`src/rtl/mext_pkg.sv`:
```
// Shared definitions for the sequential RV32/64 M-extension unit:
// funct3 op encodings, FSM state encoding and counter sizing.
package mext_pkg;

  localparam logic [2:0] OP_MUL    = 3'd0;
  localparam logic [2:0] OP_MULH   = 3'd1;
  localparam logic [2:0] OP_MULHSU = 3'd2;
  localparam logic [2:0] OP_MULHU  = 3'd3;
  localparam logic [2:0] OP_DIV    = 3'd4;
  localparam logic [2:0] OP_DIVU   = 3'd5;
  localparam logic [2:0] OP_REM    = 3'd6;
  localparam logic [2:0] OP_REMU   = 3'd7;

  typedef logic [1:0] state_t;

  localparam state_t ST_IDLE = 2'd0;
  localparam state_t ST_CALC = 2'd1;
  localparam state_t ST_DONE = 2'd2;

  function automatic int cnt_w(input int xlen);
    return $clog2(xlen + 1);
  endfunction

endpackage

```
`src/rtl/mext_seq_unit_if.sv`:
```
// Request/response bundle between an issuing pipeline and mext_seq_unit.
interface mext_seq_unit_if #(
  parameter int XLEN = 32
);
  logic            start;
  logic [2:0]      op;
  logic [XLEN-1:0] a;
  logic [XLEN-1:0] b;
  logic            kill;
  logic            ready;
  logic            done;
  logic [XLEN-1:0] result;

  modport master (output start, op, a, b, kill, input ready, done, result);
  modport slave  (input start, op, a, b, kill, output ready, done, result);
endinterface

```
`src/rtl/mext_shift_core.sv`:
```
// Radix-2 datapath on operand magnitudes: shift-add multiply and restoring
// divide sharing one XLEN+1-bit adder. acc_nxt/q_nxt are the post-step values.
module mext_shift_core #(
  parameter int XLEN = 32
) (
  input  logic            clk,
  input  logic            rst,
  input  logic            load,
  input  logic            step,
  input  logic            is_div,
  input  logic [XLEN-1:0] a_mag,
  input  logic [XLEN-1:0] b_mag,
  output logic [XLEN-1:0] acc_nxt,
  output logic [XLEN-1:0] q_nxt
);

  logic [XLEN-1:0] acc_q, acc_d;
  logic [XLEN-1:0] q_q, q_d;
  logic [XLEN-1:0] m_q, m_d;
  logic [XLEN:0]   shifted;
  logic [XLEN:0]   add_a, add_b, sum;
  logic            cin, cout;

  // Divide subtracts via add of the complement; carry-out means no borrow.
  always_comb begin
    shifted = {acc_q, q_q[XLEN-1]};
    if (is_div) begin
      add_a = shifted;
      add_b = ~{1'b0, m_q};
      cin   = 1'b1;
    end else begin
      add_a = {1'b0, acc_q};
      add_b = q_q[0] ? {1'b0, m_q} : '0;
      cin   = 1'b0;
    end
    {cout, sum} = {1'b0, add_a} + {1'b0, add_b} + {{(XLEN+1){1'b0}}, cin};
    if (is_div) begin
      if (cout) begin
        acc_nxt = sum[XLEN-1:0];
        q_nxt   = {q_q[XLEN-2:0], 1'b1};
      end else begin
        acc_nxt = shifted[XLEN-1:0];
        q_nxt   = {q_q[XLEN-2:0], 1'b0};
      end
    end else begin
      acc_nxt = sum[XLEN:1];
      q_nxt   = {sum[0], q_q[XLEN-1:1]};
    end
  end

  always_comb begin
    acc_d = acc_q;
    q_d   = q_q;
    m_d   = m_q;
    if (load) begin
      acc_d = '0;
      q_d   = a_mag;
      m_d   = b_mag;
    end else if (step) begin
      acc_d = acc_nxt;
      q_d   = q_nxt;
    end
  end

  always_ff @(posedge clk or posedge rst) begin
    if (rst) begin
      acc_q <= '0;
      q_q   <= '0;
      m_q   <= '0;
    end else begin
      acc_q <= acc_d;
      q_q   <= q_d;
      m_q   <= m_d;
    end
  end

endmodule

```
`src/rtl/mext_seq_unit.sv`:
```
// Sequential M-extension multiply/divide unit: FSM, operand sign handling,
// early-out for divide-by-zero/overflow, and result staging.
//   state   | meaning
//   IDLE    | ready for a request
//   CALC    | one radix-2 step per cycle, XLEN cycles
//   DONE    | done pulse, result presented
module mext_seq_unit
  import mext_pkg::*;
#(
  parameter int XLEN      = 32,
  parameter int EARLY_OUT = 1
) (
  input  logic           clk,
  input  logic           rst,
  mext_seq_unit_if.slave bus
);

  localparam int CNT_W = cnt_w(XLEN);

  state_t           state_q, state_d;
  logic [CNT_W-1:0] cnt_q, cnt_d;
  logic [2:0]       op_q, op_d;
  logic             neg_q, neg_d;
  logic [XLEN-1:0]  pend_q, pend_d;
  logic [XLEN-1:0]  hold_q, hold_d;

  logic              is_div, a_sgn, b_sgn, a_neg, b_neg, b_zero, eo_ovf;
  logic [XLEN-1:0]   a_mag, b_mag, eo_res;
  logic              load, step;
  logic [XLEN-1:0]   acc_nxt, q_nxt;
  logic [2*XLEN-1:0] prod, prod_fix;
  logic [XLEN-1:0]   div_val, div_fix, calc_res;

  always_comb begin
    is_div = bus.op[2];
    a_sgn  = is_div ? ~bus.op[0] : (bus.op != OP_MULHU);
    b_sgn  = is_div ? ~bus.op[0] : (bus.op == OP_MUL || bus.op == OP_MULH);
    a_neg  = a_sgn & bus.a[XLEN-1];
    b_neg  = b_sgn & bus.b[XLEN-1];
    a_mag  = a_neg ? -bus.a : bus.a;
    b_mag  = b_neg ? -bus.b : bus.b;
    b_zero = (bus.b == '0);
    eo_ovf = is_div & ~bus.op[0] & (&bus.b) &
             (bus.a == {1'b1, {(XLEN-1){1'b0}}});
    // Divide-by-zero: q = all ones, r = a.  Overflow: q = a (MIN), r = 0.
    if (b_zero) eo_res = bus.op[1] ? bus.a : '1;
    else        eo_res = bus.op[1] ? '0 : bus.a;
  end

  always_comb begin
    prod     = {acc_nxt, q_nxt};
    prod_fix = neg_q ? -prod : prod;
    div_val  = op_q[1] ? acc_nxt : q_nxt;
    div_fix  = neg_q ? -div_val : div_val;
    if (op_q[2])              calc_res = div_fix;
    else if (op_q == OP_MUL)  calc_res = prod_fix[XLEN-1:0];
    else                      calc_res = prod_fix[2*XLEN-1:XLEN];
  end

  mext_shift_core #(.XLEN(XLEN)) u_core (
    .clk     (clk),
    .rst     (rst),
    .load    (load),
    .step    (step),
    .is_div  (op_q[2]),
    .a_mag   (a_mag),
    .b_mag   (b_mag),
    .acc_nxt (acc_nxt),
    .q_nxt   (q_nxt)
  );

  always_comb begin
    state_d = state_q;
    cnt_d   = cnt_q;
    op_d    = op_q;
    neg_d   = neg_q;
    pend_d  = pend_q;
    hold_d  = hold_q;
    load    = 1'b0;
    step    = 1'b0;
    case (state_q)
      ST_IDLE: begin
        if (bus.start && !bus.kill) begin
          op_d  = bus.op;
          cnt_d = '0;
          // Quotient of x/0 is all ones regardless of the dividend sign.
          if (is_div) neg_d = bus.op[1] ? a_neg : ((a_neg ^ b_neg) & ~b_zero);
          else        neg_d = a_neg ^ b_neg;
          if ((EARLY_OUT != 0) && is_div && (b_zero || eo_ovf)) begin
            pend_d  = eo_res;
            state_d = ST_DONE;
          end else begin
            load    = 1'b1;
            state_d = ST_CALC;
          end
        end
      end
      ST_CALC: begin
        if (bus.kill) begin
          state_d = ST_IDLE;
        end else begin
          step  = 1'b1;
          cnt_d = cnt_q + CNT_W'(1);
          if (cnt_q == CNT_W'(XLEN-1)) begin
            pend_d  = calc_res;
            state_d = ST_DONE;
          end
        end
      end
      ST_DONE: begin
        state_d = ST_IDLE;
        if (!bus.kill) hold_d = pend_q;
      end
      default: state_d = ST_IDLE;
    endcase
  end

  always_ff @(posedge clk or posedge rst) begin
    if (rst) begin
      state_q <= ST_IDLE;
      cnt_q   <= '0;
      op_q    <= '0;
      neg_q   <= 1'b0;
      pend_q  <= '0;
      hold_q  <= '0;
    end else begin
      state_q <= state_d;
      cnt_q   <= cnt_d;
      op_q    <= op_d;
      neg_q   <= neg_d;
      pend_q  <= pend_d;
      hold_q  <= hold_d;
    end
  end

  // A kill in DONE suppresses the pulse and keeps the old result visible.
  assign bus.ready  = (state_q == ST_IDLE);
  assign bus.done   = (state_q == ST_DONE) && !bus.kill;
  assign bus.result = bus.done ? pend_q : hold_q;

endmodule

```
`src/flat_wrapper.sv`:
```
// flat-port wrapper written by rule: the top's interface ports become plain ports
module mext_seq_unit_flat import mext_pkg::*;
#(
  parameter int XLEN      = 32,
  parameter int EARLY_OUT = 1
)
  (clk, rst, bus_start, bus_op, bus_a, bus_b, bus_kill, bus_ready, bus_done, bus_result);
  mext_seq_unit_if #(.XLEN(XLEN)) bus_i ();
  input  logic clk;
  input  logic rst;
  input wire logic [$bits(bus_i.start)-1:0] bus_start;
  input wire logic [$bits(bus_i.op)-1:0] bus_op;
  input wire logic [$bits(bus_i.a)-1:0] bus_a;
  input wire logic [$bits(bus_i.b)-1:0] bus_b;
  input wire logic [$bits(bus_i.kill)-1:0] bus_kill;
  output wire logic [$bits(bus_i.ready)-1:0] bus_ready;
  output wire logic [$bits(bus_i.done)-1:0] bus_done;
  output wire logic [$bits(bus_i.result)-1:0] bus_result;
  assign bus_i.start = bus_start;
  assign bus_i.op = bus_op;
  assign bus_i.a = bus_a;
  assign bus_i.b = bus_b;
  assign bus_i.kill = bus_kill;
  assign bus_ready = bus_i.ready;
  assign bus_done = bus_i.done;
  assign bus_result = bus_i.result;
  mext_seq_unit #(.XLEN(XLEN), .EARLY_OUT(EARLY_OUT)) u_core (.clk(clk), .rst(rst), .bus(bus_i));
endmodule
```
`config.mk`:
```
export PLATFORM = ihp-sg13g2
export DESIGN_NAME = mext_seq_unit_flat
export DESIGN_NICKNAME = d
export VERILOG_FILES = /design/src/rtl/mext_pkg.sv /design/src/rtl/mext_seq_unit_if.sv /design/src/rtl/mext_shift_core.sv /design/src/rtl/mext_seq_unit.sv /design/src/flat_wrapper.sv
export SDC_FILE = /design/constraint.sdc
export NUM_CORES = 1
export LEC_CHECK = 0
export BUFFER_PORTS_ARGS = -buffer_cell sg13g2_buf_2
export CAP_MARGIN = 20
export CORE_MARGIN = 25
export CORE_UTILIZATION = 30
export CTS_CLUSTER_DIAMETER = 200
export DETAILED_ROUTE_END_ITERATION = 16
export GPL_TIMING_DRIVEN = 0
export SKIP_CTS_REPAIR_TIMING = 1
export SYNTH_ARGS = -nofsm -noshare
export SYNTH_HDL_FRONTEND = slang
export SYNTH_SLANG_ARGS = --single-unit
```
`constraint.sdc`:
```
create_clock -name clk -period 5.2 [get_ports clk]
set_input_delay 0.26 -clock clk [delete_from_list [all_inputs] [get_ports clk]]
set_output_delay 0.26 -clock clk [all_outputs]
set_load 0.005 [all_outputs]
```
## Word-level counts from Yosys, hierarchy flattened

Cells that the tools add are included.

- Output and inout bits: 34
- Word-level logic and storage cells: 101
- Bits in registers: 172

- Equal/unequal tests: 11
- $add $sub $neg: 7
- Muxes and demuxes: 45
- Bitwise operators: 11
- Reductions and logical operators: 18

Operators with widths:

| operator | number |
|---|---|
| $mux 32 | 22 |
| $neg 32->32 | 3 |
| $mux 33 | 2 |
| $mux 64 | 1 |
| $neg 64->64 | 1 |
| $pmux 32 s2 | 1 |
| $add 33x33->34 | 1 |
| $add 34x1->34 | 1 |
| $not 32->33 | 1 |
| $eq 32x32->1 const B | 1 |
| $logic_not 32->1 | 1 |
| $reduce_and 32->1 | 1 |
| $mux 6 | 2 |
| $pmux 6 s2 | 1 |
| $mux 1 | 11 |
| $mux 2 | 4 |
| $add 6x1->6 const B | 1 |
| $and 1x1->1 | 6 |
| $eq 6x5->1 const B | 1 |
| $logic_not 3->1 | 2 |
| $ne 2x1->1 const B | 3 |
| $ne 3x2->1 const B | 2 |
| $reduce_and 2->1 | 3 |
| $reduce_and 5->1 | 1 |
| other kinds (13) | 19 |

## Longest topological paths before layout

Gate-level depths: netlist (run 1).

- Depth in word-level cells: 13
- Depth in mapped cells: 29
- Depth with buffers taken out: 17

## Hierarchy

A second synthesis (run 1) with hierarchy kept.

- Cell total of the unflattened synthesis: 2647
- Area total of the unflattened synthesis: 33360.9 sq um

Modules (own cells, without submodules):

| module | instances | cells each | area an instance (sq um) | seq. area each (sq um) |
|---|---|---|---|---|
| mext_shift_core | 1 | 1370 | 17337.1 | 4702.9 |
| mext_seq_unit | 1 | 1277 | 16023.8 | 3723.1 |

## Worst setup path after synthesis (run 1)

OpenSTA, ideal clock, no wires.

- Kind: reg-to-reg
- From: register u_core.op_q[2]
- To: register u_core.pend_q[17]
- Clock period less this slack: 3.244 ns
- Slack: 1.956 ns
- Data arrival time: 3.122 ns
- Library setup time: 0.122 ns
- Buffers on the path: 10
- Cell stages (with the launch flop): 26
- Cell sequence: dfrbpq_1 > buf_16 > buf_16 > buf_8 > buf_8 > nor3_1 > o21ai_1 > buf_1 > or4_1 > buf_2 > or4_1 > buf_2 > or2_1 > buf_2 > nor4_2 > nand2b_1 > nor4_2 > nand4_1 > buf_4 > nor4_2 > buf_8 > and4_1 > mux2_1 > nor4_1 > nand3_1 > mux2_1

- Longest elaborated chain between the ends: 12
- Elaborated cells between the ends (all ways): 20
- Classes of those cells: add/sub (4); mux (15); reduce/logical (1)

RTL lines:

| element | line | RTL |
|---|---|---|
| start: declaration | mext_seq_unit.sv:22 | `logic [2:0] op_q, op_d;` |
| start signal: assignment | mext_seq_unit.sv:129 | `op_q <= op_d;` |
| $mux 33 | mext_shift_core.sv:27 | `if (is_div) begin` |
| $add 33x33->34 | mext_shift_core.sv:36 | `{cout, sum} = {1'b0, add_a} + {1'b0, add_b} + {{(XLEN+1){1'b0}}, cin};` |
| $add 34x1->34 | mext_shift_core.sv:36 |  |
| $mux 1 or $mux 32 (tied branches) | mext_shift_core.sv:38 | `if (cout) begin` |
| $mux 32 | mext_shift_core.sv:37 | `if (is_div) begin` |
| $neg 64->64 or $mux 32 (tied branches) | mext_seq_unit.sv:52, mext_seq_unit.sv:53 |  |
| $mux 64 or $neg 32->32 (tied branches) | mext_seq_unit.sv:52, mext_seq_unit.sv:54 |  |
| $mux 32 (on tied branches) | mext_seq_unit.sv:56, mext_seq_unit.sv:54 |  |
| $mux 32 * | mext_seq_unit.sv:55 | `if (op_q[2]) calc_res = div_fix;` |
| $mux 32 * | mext_seq_unit.sv:104 | `if (cnt_q == CNT_W'(XLEN-1)) begin` |
| $mux 32 * | mext_seq_unit.sv:99 | `if (bus.kill) begin` |
| $pmux 32 s2 * | mext_seq_unit.sv:81 | `case (state_q)` |
| end signal: assignment | mext_seq_unit.sv:131 | `pend_q <= pend_d;` |
| end: declaration | mext_seq_unit.sv:24 | `logic [XLEN-1:0] pend_q, pend_d;` |

Every way passes the cells marked *; elsewhere a longest branch is shown, timed or not. The select of a mux whose other input is x is not followed.
A chain may end at the register's enable or synchronous reset.

## Worst setup path in the final report (run 1)

Ends and elaborated chain as after synthesis.

==> summary.txt, run 1 <==
GRT
  • Antenna violations before repair: 0
  • Grt total ovfl: 0
  • Vias in the first global route: 21800
  • First-pass GRT wire length: 178000 um
  • Largest net degree at the start of global routing: 17
  • GRT Util Overall: 10.3%

Setup path
  • Data arrival, critical path: 5.33 ns
  • Crit end category: flop
  • Crit-path most repeated cell: buf_16
  • CP startpoint kind: flop
  • CP peak stage delay: 0.28 ns
  • CP max FO: 8
  • WS Path Type: reg -> reg
  • WP data required: 5.38 ns
  • Critical path's slowest cell: nor4_2

Floorplanning
  • Rows: 90
  • DIE HEIGHT: 394 um
  • Die Span X: 394 um
  • Initial Utilization: 30.4%
  • Tap cell count: 0
  • I/O pins: 105
  • Die Area: 155000 um^2
  • Core area: 117000 um^2

Clock tree
  • CTS Buf Count: 49
  • CTS tree: done
  • Htree depth: 5
  • CTS Buffer Depth: 3
  • Clock root buffer: buf_16
  • Clock latency on the worst-skew pair: 0.30 ns
  • Clk sinks: 172
  • Clock-pin slew on the worst setup and hold paths: 0.02 ns

Routing
  • DR WL/cell: 38.6 um
  • Initial drt markers: 2639
  • WL Metal3: 52700 um
  • Metal4 WL post-DR: 18000 um
  • DRT Wirelength: 127000 um
  • DRC viols: 0
  • Detail Route Antenna Nets: 0
  • Via-per-instance ratio: 7.33
  • TritonRoute pass-1 iters: 5
  • DRT Metal2 WL: 53900 um
  • Vias: 24000

Timing
  • Max-fanout violation count: 1
  • Final setup vio count: 0
  • Worst Max-Slew Pin Slew: 0.473 ns
  • Rel. slew slack: 81.2%
  • Fin. Hold Viols: 0
  • FMAX: 194 MHz
  • Tmin final: 5.15 ns
  • Worst Skew: 0.0140 ns
  • Final slew viol count: 0
  • Period utilisation layout: 99.0%

Placed design
  • Port Buffers: 59
  • Dpl hpwl: 103000 um
  • Final GP Congestion: 0.570
  • Post-Place Cells: 3204

Synth
  • Largest family of logic cells by synthesized area: simple AND/OR/NAND/NOR gates
  • Dominant synthesized flop cell: dfrbpq_1
  • Post-synthesis sequential area ratio: 23.8%
  • Simple-gate share of the synthesized area: 29.2%
  • Mux contribution to synthesized area: 4.31%
  • Area leader, netlist: dfrbpq_1
  • Post-synthesis xor/xnor area fraction: 5.81%
  • Post-synthesis sequential element count: 172
  • Synth warn: 1
  • Syn Area/Cell: 12.1 um^2
  • Area contributors post-synth: dfrbpq_1, o21ai_1, nand2_1
  • Yosys top cell area share: 23.8%
  • Post-Syn Instances: 2919
  • Complex-gate fraction of the synthesized area: 23.2%
  • Net Count, Synth: 2990
  • Mapped cell area: 35500 um^2
  • Netlist cell types: 38

Flow run
  • Max cap viols: 0

Status
  • Failing checks: max-fanout violations
  • Status: finished, violations left

Finish
  • Share of cells above drive strength 1: 10.9%
  • Nets: 3340
  • Area grow syn2layout: 13.8%
  • Final core occ: 34.6%
  • Filler Cells Inserted: 7774
  • Most frequent cells in the layout: buf_1, o21ai_1, nand2_1, nor2_1, a21oi_1
  • Most common cell after layout, fill and taps aside: buf_1
  • Fin cells: 3279
  • Antenna cell count: 0

Power and ir drop
  • Pleak: 4980 nW
  • Power per Cell Area: 195 nW/um^2
  • Total power: 7.88 mW
  • Max IR drop VDD: 8380 uV

Min path
  • Worst Hold Class: in -> reg
## cells by family (layout without fill, tap and decap cells)
kind of cell	after synthesis	count (layout)
compound gates	814	814
xor+xnor	142	142
buf+inv	542	902
flops	172	172
mux	82	82
simple gates	1167	1167
## per-layer routing
metal / up-vias / share of wire (%) / global-route usage, %
Metal5: - / 1.6 / 0.296
Metal4: 161 / 14 / 2.34
Metal3: 1885 / 42 / 15.8
Metal2: 11100 / 43 / 23.7
Metal1: 10900 / - / -
## cell usage after synthesis (3+ instances only)
cell type / instances
buf_4: 28
a21oi_1: 206
inv_2: 3
nor2b_1: 46
nand3b_1: 27
nand4_1: 44
a21o_1: 68
nand2_1: 287
nor3_1: 77
nor4_1: 40
and4_1: 12
xnor2_1: 90
or2_1: 36
nor4_2: 8
o21ai_1: 370
and2_1: 79
and3_1: 27
mux2_1: 80
nand3_1: 121
xor2_1: 52
buf_1: 253
dfrbpq_1: 172
or3_1: 18
inv_1: 106
nand2b_1: 66
or4_1: 20
buf_8: 19
nor2_1: 249
buf_2: 122
a221oi_1: 77
nor3_2: 7
a22oi_1: 92
buf_16: 10
## report_power, final
part           internal, mW  switching [mW]
combinational          1.40            2.40
sequential             2.04          0.0643
clock                  1.37           0.594
## path summary, 6_finish.rpt
path | slack (ns) | endpoint | cells past startpoint | startpoint
setup / recovery | 0.05 | u_core.pend_q[17] | 36 | u_core.op_q[2]
hold / removal | 0.18 | u_core.u_core.m_q[0] | 2 | bus_b[0]
setup reg to reg | 0.05 | u_core.pend_q[17] | 36 | u_core.op_q[2]
hold reg to reg | 0.29 | u_core.pend_q[18] | 2 | u_core.pend_q[18]
max in group asynchronous | 3.76 | u_core.hold_q[30] | 6 | rst
min in group asynchronous | 0.62 | u_core.u_core.q_q[30] | 3 | rst
## registers in the layout, summed over array words and instances (netlist names)
signal and cells:
u_core.hold_q 32, u_core.u_core.m_q 32, u_core.neg_q 1, u_core.u_core.acc_q 32, u_core.cnt_q 6, u_core.pend_q 32
u_core.op_q 3, u_core.u_core.q_q 32, u_core.state_q 2
## critical path: cells and delay by family (launching register included)
family	cells	cell delay, ns
AO/OA/AOI/OAI	1	0.06
buffers and inverters	24	2.73
flip-flops	1	0.21
AND/OR/NAND/NOR	9	1.69
multiplexers	2	0.33
## layout make-up
| type | instances | area, um^2 | area share, % |
|---|---|---|---|
| sequential | 172 | 8430 | 20.9 |
| clock buffer | 49 | 2220 | 5.51 |
| timing repair buffer | 300 | 2540 | 6.30 |
| buffer | 431 | 4280 | 10.6 |
| inverter | 110 | 613 | 1.52 |
| multi-input combinational | 2205 | 22200 | 55.0 |
| clock inverter | 12 | 65.3 | 0.162 |
## through the flow
step | setup WS, ns | hold slack (ns) | setup TNS (ns) | cell area, um^2
finish | 0.0499 | 0.176 | 0 | 40400
global placement | 0.269 | 0.281 | 0 | 36000
global route | -0.00728 | 0.134 | -0.00728 | 40400
CTS | -3.58 | 0.118 | -143.94 | 39900
floorplan | 1.81 | 0.262 | 0 | 35500
detailed placement | -3.62 | 0.288 | -144.93 | 37600
(Power assumes the default switching activity.)
==> run 2: changes to the inputs <==
--- a/config.mk
+++ b/config.mk
@@ -15,4 +15,5 @@
 export SKIP_CTS_REPAIR_TIMING = 1
 export SYNTH_ARGS = -nofsm -noshare
 export SYNTH_HDL_FRONTEND = slang
+export SYNTH_HIERARCHICAL = 1
 export SYNTH_SLANG_ARGS = --single-unit
==> run 2 against run 1 <==
Against the previous run:
- the run still ends with max-fanout violations unresolved
- largest power group unchanged
- synthesized area fell by 5.9%
- global-route usage shrank 0.58 points
- clock power barely moved
- combinational power rose by 14%
- critical path depth fell by 1
- largest cell class unchanged
- hold slack gained 0.011 ns
- register-to-register slack is essentially flat
- flip-flop and latch count unchanged
- core utilization increased by 0.43 points
==> summary.txt, run 2 <==
Synth
  • Net Count, Synth: 2718
  • Dominant synthesized flop cell: dfrbpq_1
  • Mapped cell area: 33400 um^2
  • Post-synthesis sequential element count: 172
  • Post-Syn Instances: 2647
  • Top-count cell post-synth: o21ai_1
  • Area contributors post-synth: dfrbpq_1, o21ai_1, mux2_1
  • Yosys top cell area share: 25.3%
  • Netlist cell types: 41
  • Area leader, netlist: dfrbpq_1
  • Top cells by count, synth: o21ai_1, nand2_1, nor2_1, buf_1, a21oi_1
  • Post-synthesis sequential area ratio: 25.3%
  • Syn Area/Cell: 12.6 um^2
  • Synth warn: 5

Clock tree
  • Clock root buffer: buf_16
  • Clock latency on the worst-skew pair: 0.32 ns
  • CTS tree: done
  • CTS Buf Count: 49
  • CTS Buffer Depth: 3
  • Clock-pin slew on the worst setup and hold paths: 0.02 ns
  • Htree depth: 5
  • Clk sinks: 172

Setup path
  • Worst flop-to-flop path startpoint: u_core/op_q[2]
  • WP data required: 5.39 ns
  • Flop2flop setup slack: 0.06 ns
  • Critical path's slowest cell: dfrbpq_2
  • Crit end category: flop
  • Crit-path most repeated cell: buf_2
  • Data arrival, critical path: 5.33 ns
  • CP peak stage delay: 0.22 ns
  • FF-to-FF End: u_core/pend_q[19]
  • CP max FO: 8
  • R2R cell count: 35
  • WS Path Type: reg -> reg
  • CP startpoint kind: flop

Routing
  • Via-per-instance ratio: 7.25
  • Detail Route Antenna Nets: 0
  • Vias: 21900
  • TritonRoute pass-1 iters: 7
  • DRC viols: 0
  • DR WL/cell: 37.6 um
  • DRT Wirelength: 114000 um
  • Initial drt markers: 2139

GRT
  • Metal3 Use GR: 15.7%
  • Vias in the first global route: 20400
  • GRT Metal2 Usage: 22.2%
  • GR peak layer: Metal2
  • Largest net degree at the start of global routing: 17
  • GRT Util Overall: 9.71%
  • Grt total ovfl: 0
  • First-pass GRT wire length: 162000 um
  • Antenna violations before repair: 0
  • Metal4 Usage GRT: 1.14%

Placed design
  • Port Buffers: 99
  • Setup Slack @ Placement: -1.56 ns
  • Final GP Congestion: 0.561
  • Dpl hpwl: 93500 um

Timing
  • Final slew viol count: 0
  • Setup slack after layout: 0.0602 ns
  • Fin. Hold Viols: 0
  • Fin Hold WS: 0.187 ns
  • Worst Skew: 0.0330 ns
  • Worst Max-Slew Pin Slew: 0.720 ns
  • Tmin final: 5.14 ns
  • Final setup vio count: 0
  • Max-fanout violation count: 1
  • FMAX: 195 MHz
  • Period utilisation layout: 98.8%
  • Rel. slew slack: 71.3%

Status
  • Failing checks: max-fanout violations
  • Status: finished, violations left

Power and ir drop
  • Internal power: 5.12 mW
  • Switching Fraction: 39.5%
  • Pleak: 4630 nW
  • Max IR drop VDD: 3630 uV
  • Register share of total power: 25.7%
  • Power per Cell Area: 221 nW/um^2
  • Clk pwr share: 22.9%
  • Switching power: 3.34 mW
  • Comb power frac: 51.4%

Finish
  • Area grow syn2layout: 14.8%
  • Nets: 3085
  • Share of cells above drive strength 1: 9.79%
  • Most common cell after layout, fill and taps aside: buf_1
  • Most frequent cells in the layout: buf_1, o21ai_1, nand2_1, nor2_1, a21oi_1
  • Antenna cell count: 0

Min path
  • Hold Path Depth: 3
  • Worst Hold End: u_core/op_q[0]
  • Worst Hold Class: in -> reg
  • Worst Min Path Start: bus_op[0]

Flow run
  • Max cap viols: 0

Floorplanning
  • Core area: 109000 um^2
  • DIE HEIGHT: 383 um
  • I/O pins: 105
  • Initial Utilization: 30.5%
  • Rows: 87
  • Die Span X: 383 um
  • Die Area: 147000 um^2
  • Tap cell count: 0
## run 2: cell count changes in the layout (fill, tap and decap cells not counted), moves of 19 or more
cell,before,now
buf_2,197,148
and2_1,79,46
nand3_1,121,73
buf_4,47,24
nor2b_1,46,85
o21ai_1,370,327
nor3_1,75,94
buf_1,450,384
mux2_1,80,135
a22oi_1,92,61
## run 2: power by group through the flow
stage	Clock, mW	Combinational, mW	Sequential [mW]
after CTS	1.94	4.16	2.18
after global placement	0	3.97	2.20
after floorplan	0	2.93	2.17
final	1.94	4.35	2.18
after global routing	2.00	4.64	2.20
after detailed placement	0	4.14	2.19
## run 2: how the worst max path moves through the flow
stage / end / from / cells past startpoint / slack (ns)
floorplan: u_core/pend_q[19] / u_core/u_core/q_q[0] / 25 / 1.79
global placement: u_core/pend_q[19] / u_core/op_q[2] / 22 / 0.54
detailed placement: u_core/pend_q[19] / u_core/op_q[2] / 34 / -1.56
CTS: u_core/pend_q[19] / u_core/op_q[2] / 34 / -1.56
global route: u_core/pend_q[19] / u_core/op_q[2] / 35 / -0.007
finish: u_core/pend_q[19] / u_core/op_q[2] / 35 / 0.06
## run 2: logic make-up after synthesis
kind of cell,synth area share (%)
buffers and inverters,10.3
xor gates and xnor gates,6.87
AOI/OAI and AO/OA,21.9
muxes,7.46
DFF,25.3
and+or+nand+nor,28.2
## run 2: worst max-delay path: cells and delay by family, from the launching register on
family / cells / cell delay, ns
buffers and inverters: 26 / 3.62
AND/OR/NAND/NOR: 5 / 0.62
AO/OA/AOI/OAI: 3 / 0.45
flip-flops: 1 / 0.22
multiplexers: 1 / 0.13
## run 2: routing by layer
layer   share of wire (%)  routed length, um
Metal2                 44              49900
Metal4                9.9              11300
Metal3                 45              50800
Metal5                1.5               1760
## run 2: metrics by stage
stage	setup TNS, ns	instances	cell area [um^2]	util, %	power, mW
after floorplan	0	2647	33400	-	5.10
after global placement	0	2746	34300	31.3	6.17
after detailed placement	-39.15	2945	35700	32.6	6.34
after CTS	-39.48	3006	38000	34.7	8.28
after global routing	-0.00804	3024	38300	35.0	8.84
final	0	3024	38300	35.0	8.47
## run 2: layout make-up
class | count | area (um^2)
Clock buffer | 49 | 2220
Timing Repair Buffer | 316 | 2580
Multi-Input combinational cell | 2087 | 21500
Sequential cell | 172 | 8430
Clock inverter | 12 | 65.3
Buffer | 278 | 2860
Inverter | 110 | 601
Fill cell | 7267 | 71100
==> run 3: changes to the inputs <==
--- a/config.mk
+++ b/config.mk
@@ -12,6 +12,7 @@
 export CTS_CLUSTER_DIAMETER = 200
 export DETAILED_ROUTE_END_ITERATION = 16
 export GPL_TIMING_DRIVEN = 0
+export REMOVE_ABC_BUFFERS = 1
 export SKIP_CTS_REPAIR_TIMING = 1
 export SYNTH_ARGS = -nofsm -noshare
 export SYNTH_HDL_FRONTEND = slang
==> constraint.sdc (replaced) <==
create_clock -name clk -period 4.87 [get_ports clk]
set_input_delay 0.2435 -clock clk [delete_from_list [all_inputs] [get_ports clk]]
set_output_delay 0.2435 -clock clk [all_outputs]
set_load 0.02 [all_outputs]
==> run 3 against run 2 <==
Against the previous run:
- first-iteration DRC count shrank 21%
- the flow still finishes with violations (max-fanout violations)
- critical endpoint is now u_core/pend_q[20]
- setup slack gained 0.13 ns
- clock skew shrank 0.0011 ns
- clock-buffer cell count is the same
- clock power grew 7%
- highest routed layer unchanged
- routed wire length shrank 14%
- global-route usage shrank 1.3 points
- combinational power shrank 6.9%
- sequential share of layout area grew 1.0 points
- maximum frequency grew 9.9%
- register-to-register slack gained 0.13 ns
- core utilization shrank 1.6 points
==> summary.txt, run 3 (same netlist as run 2, synthesis figures left out) <==
Power and ir drop
  • Power per Cell Area: 234 nW/um^2
  • Pleak: 4710 nW
  • Total power: 8.55 mW
  • Max IR drop VDD: 5920 uV

Floorplanning
  • Initial Utilization: 30.5%
  • Rows: 87
  • Die Area: 147000 um^2
  • DIE HEIGHT: 383 um
  • Die Span X: 383 um
  • Tap cell count: 0
  • Core area: 109000 um^2
  • I/O pins: 105

Setup path
  • Crit-path most repeated cell: buf_1
  • Start point of the critical path: u_core/op_q[2]
  • Worst flop-to-flop path startpoint: u_core/op_q[2]
  • CP max FO: 8
  • CP startpoint kind: flop
  • Critical path's slowest cell: buf_1
  • CP peak stage delay: 0.23 ns
  • Data arrival, critical path: 4.87 ns
  • Crit end category: flop
  • WS Path Type: reg -> reg
  • Flop2flop setup slack: 0.19 ns
  • WP data required: 5.06 ns

Finish
  • Nets: 2949
  • Area grow syn2layout: 9.63%
  • Most frequent cells in the layout: o21ai_1, buf_1, nand2_1, nor2_1, a21oi_1
  • Filler Cells Inserted: 7325
  • Fin cells: 2888
  • Most common cell after layout, fill and taps aside: o21ai_1
  • Antenna cell count: 0
  • Share of cells above drive strength 1: 8.31%

Flow run
  • Max cap viols: 0

Clock tree
  • Clk sinks: 172
  • Clock latency on the worst-skew pair: 0.32 ns
  • Clock-pin slew on the worst setup and hold paths: 0.02 ns
  • CTS tree: done
  • CTS Buffer Depth: 3
  • Clock root buffer: buf_16
  • Htree depth: 5
  • CTS Buf Count: 49

Timing
  • Final slew viol count: 0
  • Tmin final: 4.68 ns
  • Final setup vio count: 0
  • FMAX: 214 MHz
  • Period utilisation layout: 96.0%
  • Worst Max-Slew Pin Slew: 0.874 ns
  • Max-fanout violation count: 1
  • Fin. Hold Viols: 0
  • Final setup TNS: 0 ns
  • Rel. slew slack: 65.2%
  • Worst Skew: 0.0319 ns
  • Setup slack after layout: 0.194 ns

GRT
  • Largest net degree at the start of global routing: 17
  • Antenna violations before repair: 0
  • First-pass GRT wire length: 144000 um
  • Grt total ovfl: 0
  • GRT Util Overall: 8.38%
  • Vias in the first global route: 19200

Routing
  • TritonRoute pass-1 iters: 5
  • DRC viols: 0
  • DR WL/cell: 33.8 um
  • DRT Wirelength: 97700 um
  • Detail Route Antenna Nets: 0
  • Initial drt markers: 1689
  • Via-per-instance ratio: 7.20
  • Vias: 20800

Min path
  • Worst Hold Class: in -> reg
  • Worst Min Path Start: bus_op[0]

Status
  • Failing checks: max-fanout violations
  • Status: finished, violations left

Placed design
  • Setup Slack @ Placement: -1.33 ns
  • Final GP Congestion: 0.490
  • Port Buffers: 104
  • Dpl hpwl: 77600 um
  • Post-Place Cells: 2767
## run 3: metal layers
layer,global-route usage [%],routed length (um),vias up
Metal1,-,-,9782
Metal2,20.5,45400,9758
Metal3,12.9,42300,1215
Metal4,0.829,9570,41
Metal5,0.0575,446,-
## run 3: worst paths after layout
path                                    endpoint  depth (start not counted)
max reg2reg                    u_core/pend_q[20]                         32
max                            u_core/pend_q[20]                         32
min in group asynchronous  u_core/u_core/q_q[12]                          3
min                               u_core/op_q[0]                          3
min reg2reg                    u_core/pend_q[16]                          2
max in group asynchronous       u_core/hold_q[3]                          5
## run 3: cell type report
cell class / instances / area, um^2 / share of cell area, %
clock buffer: 49 / 2220 / 6.08
clock inverter: 12 / 65.3 / 0.179
inverter: 110 / 602 / 1.65
multi-input combinational: 2087 / 21500 / 58.9
sequential: 172 / 8430 / 23.0
timing repair buffer: 458 / 3710 / 10.1
## run 3: stage by stage
step	hold slack, ns	cell area (um^2)	util (%)
floorplan	0.262	30500	-
global placement	0.277	31500	28.8
detailed placement	0.279	33600	30.7
CTS	0.0551	35900	32.8
global route	0.0473	36600	33.4
finish	0.166	36600	33.4
## run 3: report_power, final
group	internal (mW)	switching, mW
combinational	1.54	2.51
clock	1.47	0.602
sequential	2.24	0.186
total	5.25	3.29
## run 3: worst max-delay path, delay by kind of cell, from the launching register on
family                 cells  cell delay, ns
DFF                        1            0.22
muxes                      2            0.30
and+or+nand+nor            8            0.96
buffers and inverters     15            2.20
AOI/OAI and AO/OA          7            0.87
